`src/rtl/restoring_div_24b.sv`:
```
// Iterative restoring divider: one quotient bit per clock, WIDTH cycles per division.
// Optional two's-complement mode is enabled by defining DIV_SIGNED_EN.
module restoring_div_24b #(
  parameter int WIDTH = 24
) (
  input  logic             clk,
  input  logic             rst_n,
  input  logic             start,
  input  logic [WIDTH-1:0] dividend,
  input  logic [WIDTH-1:0] divisor,
  output logic             busy,
  output logic             done,
  output logic [WIDTH-1:0] quotient,
  output logic [WIDTH-1:0] remainder,
  output logic             div_by_zero
);

  localparam int CNT_W = $clog2(WIDTH + 1);

  typedef enum logic [1:0] {IDLE, RUN, DONE} state_t;

  state_t             state, state_nxt;
  logic [WIDTH-1:0]   dvd_q;
  logic [WIDTH-1:0]   dvs_q;
  logic [WIDTH-1:0]   rem_q;
  logic [CNT_W-1:0]   cnt_q;
  logic [WIDTH:0]     shifted;
  logic [WIDTH-1:0]   diff_lo;
  logic               ge;
  logic [WIDTH-1:0]   rem_step;
  logic [WIDTH-1:0]   quo_step;
  logic               last_step;
  logic               accept;
  logic               dvs_zero;

`ifdef DIV_SIGNED_EN
  logic qneg_q;
  logic rneg_q;

  function automatic logic [WIDTH-1:0] mag(input logic [WIDTH-1:0] x);
    return x[WIDTH-1] ? WIDTH'(-x) : x;
  endfunction

  function automatic logic [WIDTH-1:0] apply_sign(input logic [WIDTH-1:0] x, input logic neg);
    return neg ? WIDTH'(-x) : x;
  endfunction
`endif

  assign accept    = (state == IDLE) && start;
  assign dvs_zero  = (divisor == '0);
  assign last_step = (cnt_q == CNT_W'(WIDTH - 1));

  // One restoring step: the partial remainder is always below the divisor, so the
  // shifted value fits WIDTH+1 bits and the kept result fits WIDTH bits.
  assign shifted  = {rem_q, dvd_q[WIDTH-1]};
  assign ge       = (shifted >= {1'b0, dvs_q});
  assign diff_lo  = WIDTH'(shifted - {1'b0, dvs_q});
  assign rem_step = ge ? diff_lo : shifted[WIDTH-1:0];
  assign quo_step = {dvd_q[WIDTH-2:0], ge};

  always_ff @(posedge clk or negedge rst_n) begin
    if (!rst_n) state <= IDLE;
    else        state <= state_nxt;
  end

  always_comb begin
    state_nxt = state;
    case (state)
      IDLE:    if (start) state_nxt = dvs_zero ? DONE : RUN;
      RUN:     if (last_step) state_nxt = DONE;
      DONE:    state_nxt = IDLE;
      default: state_nxt = IDLE;
    endcase
  end

  always_comb begin
    busy = (state == RUN) || (state == DONE);
    done = (state == DONE);
  end

  always_ff @(posedge clk or negedge rst_n) begin
    if (!rst_n) begin
      dvd_q       <= '0;
      dvs_q       <= '0;
      rem_q       <= '0;
      cnt_q       <= '0;
      quotient    <= '0;
      remainder   <= '0;
      div_by_zero <= 1'b0;
`ifdef DIV_SIGNED_EN
      qneg_q      <= 1'b0;
      rneg_q      <= 1'b0;
`endif
    end else if (accept) begin
      rem_q <= '0;
      cnt_q <= '0;
`ifdef DIV_SIGNED_EN
      dvd_q  <= mag(dividend);
      dvs_q  <= mag(divisor);
      qneg_q <= dividend[WIDTH-1] ^ divisor[WIDTH-1];
      rneg_q <= dividend[WIDTH-1];
`else
      dvd_q <= dividend;
      dvs_q <= divisor;
`endif
      // Zero divisor bypasses the iteration and publishes its result directly.
      if (dvs_zero) begin
        quotient    <= '1;
        remainder   <= dividend;
        div_by_zero <= 1'b1;
      end
    end else if (state == RUN) begin
      dvd_q <= quo_step;
      rem_q <= rem_step;
      cnt_q <= cnt_q + CNT_W'(1);
      if (last_step) begin
`ifdef DIV_SIGNED_EN
        quotient  <= apply_sign(quo_step, qneg_q);
        remainder <= apply_sign(rem_step, rneg_q);
`else
        quotient  <= quo_step;
        remainder <= rem_step;
`endif
        div_by_zero <= 1'b0;
      end
    end
  end

endmodule

```
`config.mk`:
```
export PLATFORM = asap7
export DESIGN_NAME = restoring_div_24b
export DESIGN_NICKNAME = d
export VERILOG_FILES = /design/src/rtl/restoring_div_24b.sv
export SDC_FILE = /design/constraint.sdc
export NUM_CORES = 1
export LEC_CHECK = 0
export BUFFER_PORTS_ARGS = -buffer_cell BUFx4_ASAP7_75t_R
export CORE_ASPECT_RATIO = 1.2
export CORE_MARGIN = 1
export CORE_UTILIZATION = 35
export CORNER = BC
export CTS_CLUSTER_DIAMETER = 25
export DETAILED_ROUTE_END_ITERATION = 6
export HOLD_SLACK_MARGIN = 2.0
export PLACE_DENSITY = 0.66
export SLEW_MARGIN = 30
export SYNTH_ARGS = -nofsm -noshare
export SYNTH_HDL_FRONTEND = slang
export SYNTH_SLANG_ARGS = --single-unit
```
`constraint.sdc`:
```
# times in ps, capacitances in fF
create_clock -name clk -period 265 [get_ports clk]
set_input_delay 39.75 -clock clk [delete_from_list [all_inputs] [get_ports clk]]
set_output_delay 39.75 -clock clk [all_outputs]
set_load 0.5 [all_outputs]
```
==> flow_summary.json, run 1 <==
{
  "outcome": "finished, violations left",
  "violations": "negative setup slack",
  "hold_slack_ps": 5.94,
  "r2r-start": "dvd_q[23]",
  "cp.buffers_inverters": 1,
  "nets": 1284,
  "fin_crit_sh_pct": 113,
  "drtIter0Drc": 171,
  "drt_wl_total_mm": 3.01,
  "hpwl_mm": 2.36,
  "die_area_um2": 417,
  "layout_common_cells": "BUFx3, DFFASRHQNx1, TIEHIx1",
  "sw_frac_of_total_pct": 37.7,
  "grt_pass1_wl_mm": 4.61,
  "route.detailed.drc": 0,
  "synth_cell_types": 41,
  "ys_ff_latch": 128,
  "setup_viol": 48,
  "yosysSeqAreaShare_pct": 40.9,
  "worstMarginPinSlew_ps": 125,
  "reg2reg_depth": 12,
  "gp_congestion": 0.576,
  "cts-root-buf": "BUFx4",
  "grt_pass1_vias": 8537,
  "core-area_um2": 334,
  "fill_cells": 1717,
  "synth-main-ff-cell": "DFFASRHQNx1",
  "grt_use_total_pct": 8.83,
  "hold_path_class": "primary input to register",
  "peakVddDrop_mv": 13.2,
  "path_max_fanout": 3,
  "cts_num_sinks": 128,
  "cts_tree": "built",
  "max-cap-violations": 0,
  "combPwrFrac_pct": 68.7,
  "p_switching_uw": 2820,
  "mostFrequentLayoutCell": "BUFx3",
  "dr.pass1.iters": 4,
  "fin_ws_ps": -34.1,
  "diodes": 0,
  "rsz0062_at_grt": "true",
  "drive_gt1_share_pct": 42.3,
  "r2r_slack_ps": -34,
  "p_int_uw": 4650,
  "via_per_inst": 6.80,
  "grt_max_degree": 49,
  "cp-end-kind": "register",
  "path_clk_slew_ps": 13,
  "min_to": "dvs_q[4]",
  "path_class": "register to register",
  "min_from": "divisor[4]",
  "reg2reg_to": "remainder[20]",
  "critPathMaxStageDelay_ps": 46,
  "power_leakage_uw": 0.0934,
  "finalPower_uw": 7470,
  "p_per_area_nw_per_um2": 47400,
  "ys.warnings.count": 1,
  "p_clk_share_pct": 10.5,
  "num_rows": 74,
  "avgSynthCellArea_um2": 0.139,
  "hold_path_depth": 3,
  "min_period_ps": 299,
  "wire_per_inst_um": 2.16,
  "cp_common_cell": "OA211x2",
  "syn_area_um2": 119,
  "fmax_mhz": 3340,
  "cp_data_arrival_time_ps": 348,
  "clk_latency_ps": 64,
  "portBuffers": 101,
  "routed-via-count": 9475,
  "ctsHtreeMaxLevel": 4,
  "overflow": 0,
  "synth_cells": 852,
  "cts_buffers": 17,
  "cts.path.max_buffers": 2,
  "cp_top_family": "compound AO/OA/AOI/OAI gates",
  "slew_violations": 0,
  "hold_viol_final": 0,
  "worstPathRequired_ps": 314,
  "area_growth_pct": 32.6,
  "critPathLaunchType": "register",
  "maxSlewHeadroom_pct": 60.8,
  "io_pins": 102,
  "clock_skew_ps": 3.97,
  "drtAntennaViolNets": 0,
  "path_cells": "INVx2 > NOR2x2 > FAx1 > MAJx2 > OA211x2 > OA211x2 > OA21x2 > OA211x2 > OA21x2 > XNOR2x2 > AO211x2 > OA211x2",
  "start_util_pct": 35.5,
  "seqPwrFrac_pct": 20.7,
  "die-height_um": 22.2,
  "postSynth.asyncResetShare_pct": 100,
  "cp_slowest_cell": "DFFASRHQNx1",
  "die_x_um": 18.8
}
[registers in the layout (all words and copies together), names as in the netlist]
register and count:
state 2, dvs_q 24, dvd_q 24, cnt_q 5, remainder 24, rem_q 24, quotient 24, div_by_zero 1
[how the worst max path moves through the flow]
stage,startpoint,end,cells past startpoint
2_1_floorplan,dvd_q[23],remainder[20],12
5_1_grt,dvd_q[23],remainder[20],12
3_5_place_dp,dvd_q[23],remainder[20],12
6_report,dvd_q[23],remainder[20],12
3_3_place_gp,dvd_q[23],remainder[20],12
4_1_cts,dvd_q[23],remainder[20],12
[stage by stage]
stage / cell area [µm²] / util [%] / setup TNS [ps] / worst slack, ps / std cells
3_3_place_gp: 148 / 44.3 / -867 / -28.4 / 1317
3_5_place_dp: 148 / 44.3 / -863 / -29.6 / 1317
6_report: 158 / 47.1 / -950 / -34.1 / 1393
4_1_cts: 156 / 46.8 / -924 / -33.2 / 1384
2_1_floorplan: 125 / - / -377 / -25.4 / 979
5_1_grt: 158 / 47.1 / -1241 / -41.1 / 1393
[synth_stat cells (13+ instances only)]
cell           n  area, µm²
INVx1        116       5.07
AO21x1        85       7.44
AND3x1        40       3.50
OA21x2        30       3.06
XNOR2x2       34       5.45
AO22x1        28       3.67
AOI21x1       34       3.97
AOI22x1       30       4.37
BUFx2         39       2.84
OR3x1         27       2.36
AND2x2        61       5.34
OR2x2         13       1.14
NOR2x1        26       2.27
DFFASRHQNx1  128       48.5
NAND2x1       35       3.06
OA211x2       26       3.03
[cell type report]
type / instances / area (µm²) / share of cell area [%]
clock buffers: 21 / 4.08 / 2.59
clock inverters: 11 / 0.962 / 0.611
inverters: 116 / 5.09 / 3.23
multi-input cells: 558 / 61.7 / 39.2
flip-flops and latches: 128 / 48.5 / 30.8
well taps: 148 / 4.32 / 2.74
tie cells: 128 / 5.60 / 3.55
repair buffers: 283 / 27.2 / 17.3
[what timing repair did]
item,CTS,global route
gates cloned,4,1
setup endpoints to repair,49,51
pin swaps,55,26
resized for setup,16,8
hold buffers,21,0
setup buffers,10,9
hold endpoints to repair,49,0
[power by group through the flow]
stage | registers [µW] | clock network (µW) | logic, µW
after floorplan | 1560 | 0 | 3650
after global placement | 1570 | 0 | 4780
after detailed placement | 1570 | 0 | 4810
after CTS | 1550 | 791 | 5030
after global routing | 1570 | 815 | 5320
final | 1550 | 788 | 5130
[kinds of logic (layout without fill, tap and decap cells)]
group,Yosys count,after routing,synth area share (%)
other,1,128,0.0368
buffers and inverters,168,431,7.77
AOI/OAI and AO/OA,276,277,26.9
DFF,128,128,40.9
and+or+nand+nor,223,225,17.0
adders and majority gates,11,11,1.28
xor gates and xnor gates,45,45,6.14
[routing by layer]
metal	GRT usage (%)	wire length (µm)	vias up
M1	-	-	3560
M2	20.0	1130	5304
M3	18.7	1540	548
M4	2.21	280	63
M5	1.95	64	0
M6	0	0	0
M7	0	0	-
[worst reg2reg max path: cells and delay by family, from the launching register on]
family / cells / stage delay, ps
xor+xnor: 1 / 23
fa+ha+maj: 2 / 43
simple gates: 1 / 11
flops: 1 / 46
buf+inv: 1 / 11
compound gates: 7 / 151
Note: power is estimated with default switching activity, not from simulation.
==> inputs of run 2 (changes only) <==
- SKIP_CTS_REPAIR_TIMING: unset -> 1
==> run 2 against run 1 <==
  * The flow still finishes with violations (negative setup slack)
  * Count of clock-buffer cells in the layout stayed put
  * Via count decreased by 0.41%
  * Register-to-register slack is essentially flat
  * Sequential share of layout area decreased by 0.16 points
  * Combinational power up 1%
  * Final area increased by 0.51%
  * Clock skew hardly changed
  * Cell count increased by 0.36%
  * Sequential cell count stayed put
  * Sequential power hardly changed
  * First-iteration DRC count is 19% higher
  * Largest cell class unchanged
==> flow_summary.json, run 2 (synthesized netlist as in run 1, its figures left out) <==
{
  "clk_latency_ps": 63,
  "drt_wl_total_mm": 3.02,
  "grt_max_degree": 53,
  "min_from": "divisor[23]",
  "drive_gt1_share_pct": 42.6,
  "cp_data_arrival_time_ps": 348,
  "fin_cells": 1398,
  "peakVddDrop_mv": 13.9,
  "setup_viol": 48,
  "cts_tree": "built",
  "cts.path.max_buffers": 2,
  "overflow": 0,
  "p_per_area_nw_per_um2": 47600,
  "hold_path_depth": 3,
  "worstMarginPinSlew_ps": 135,
  "diodes": 0,
  "num_rows": 74,
  "gp_congestion": 0.576,
  "tns_ps": -992,
  "nets": 1289,
  "die_x_um": 18.8,
  "route.detailed.drc": 0,
  "grt_pass1_vias": 8364,
  "clock_skew_ps": 3.95,
  "path_class": "register to register",
  "ctsHtreeMaxLevel": 4,
  "drtAntennaViolNets": 0,
  "slew_violations": 0,
  "min_to": "dvs_q[23]",
  "power_leakage_uw": 0.0950,
  "wl_m3_mm": 1.54,
  "die-height_um": 22.2,
  "fin_ws_ps": -34.8,
  "dp_cells": 1317,
  "fin_crit_sh_pct": 113,
  "hpwl_mm": 2.36,
  "critPathLaunchType": "register",
  "reg2reg_depth": 12,
  "dr.pass1.iters": 4,
  "routed-via-count": 9436,
  "violations": "negative setup slack",
  "cp-end-kind": "register",
  "m4_length_um": 279,
  "cts-root-buf": "BUFx4",
  "mostFrequentLayoutCell": "BUFx3",
  "die_area_um2": 417,
  "max-cap-violations": 0,
  "rsz0062_at_grt": "true",
  "core-area_um2": 334,
  "hold_viol_final": 0,
  "r2r_slack_ps": -35,
  "wl_m2_mm": 1.14,
  "reg2reg_to": "remainder[20]",
  "path_clk_slew_ps": 13,
  "fill_cells": 1730,
  "portBuffers": 101,
  "outcome": "finished, violations left",
  "cts_buffers": 17,
  "layout_common_cells": "BUFx3, DFFASRHQNx1, TIEHIx1",
  "wire_per_inst_um": 2.16,
  "cts_num_sinks": 128,
  "area_growth_pct": 33.3,
  "drtIter0Drc": 204,
  "via_per_inst": 6.75,
  "fmax_mhz": 3340,
  "grt_pass1_wl_mm": 4.51,
  "io_pins": 102,
  "grt_use_total_pct": 8.64,
  "r2r-start": "dvd_q[23]",
  "path_max_fanout": 3,
  "hold_slack_ps": 6.09,
  "worstPathRequired_ps": 313,
  "start_util_pct": 35.5,
  "min_period_ps": 300,
  "maxSlewHeadroom_pct": 57.7,
  "hold_path_class": "primary input to register"
}
-- run 2: cell count changes in the layout (fill, tap and decap cells not counted), moves of 2 or more --
cell | before | now
AND2x2 | 60 | 58
BUFx12f | 0 | 2
BUFx3 | 137 | 143
AND2x4 | 5 | 7
-- run 2: power breakdown --
group / switching [µW] / leakage (µW) / internal (µW) / total (µW)
sequential: 296 / 0.0152 / 1260 / 1550
combinational: 2210 / 0.0752 / 2990 / 5190
clock: 334 / 0.00458 / 453 / 787
total: 2840 / 0.0950 / 4700 / 7530
-- run 2: metal layers --
metal  vias up  part of all wire (%)  global-route usage, %
M6           0                     0                      0
M5           0                   2.1                   1.99
M3         525                    51                   18.0
M7           -                     0                      0
M4          60                   9.2                   2.28
M1        3570                     -                      -
M2        5281                    38                   19.8
-- run 2: worst max path at each step --
stage,cells after the start,to,slack (ps),startpoint
finish,12,remainder[20],-35,dvd_q[23]
global route,12,remainder[20],-41,dvd_q[23]
CTS,12,remainder[20],-33,dvd_q[23]
detailed placement,12,remainder[20],-30,dvd_q[23]
global placement,12,remainder[20],-28,dvd_q[23]
floorplan,12,remainder[20],-25,dvd_q[23]
-- run 2: area by class of cell --
class | count | area (µm²) | share of cell area [%]
Clock inverter | 11 | 0.962 | 0.608
Tap cell | 148 | 4.32 | 2.73
Multi-Input combinational cell | 558 | 61.9 | 39.1
Inverter | 116 | 5.09 | 3.21
Sequential cell | 128 | 48.5 | 30.7
Clock buffer | 21 | 4.08 | 2.58
Tie cell | 128 | 5.60 | 3.54
Timing Repair Buffer | 288 | 27.9 | 17.6
-- run 2: worst max-delay path, cell delays in order (launching register included) --
cell and delay [ps]:
DFFASRHQNx1 46, INVx2 11, NOR2x2 11, FAx1 17
MAJx2 25, OA211x2 24, OA211x2 25, OA21x2 20
OA211x2 24, OA21x2 18, XNOR2x2 23, AO211x2 20
OA211x2 19
-- run 2: through the flow --
step	power [µW]	util [%]	worst slack (ps)	area, µm²
after global routing	7760	47.3	-41.1	158
after CTS	7170	45.8	-33.2	153
final	7530	47.3	-34.8	158
after global placement	6340	44.3	-28.4	148
after detailed placement	6380	44.3	-29.6	148
after floorplan	5210	-	-25.4	125
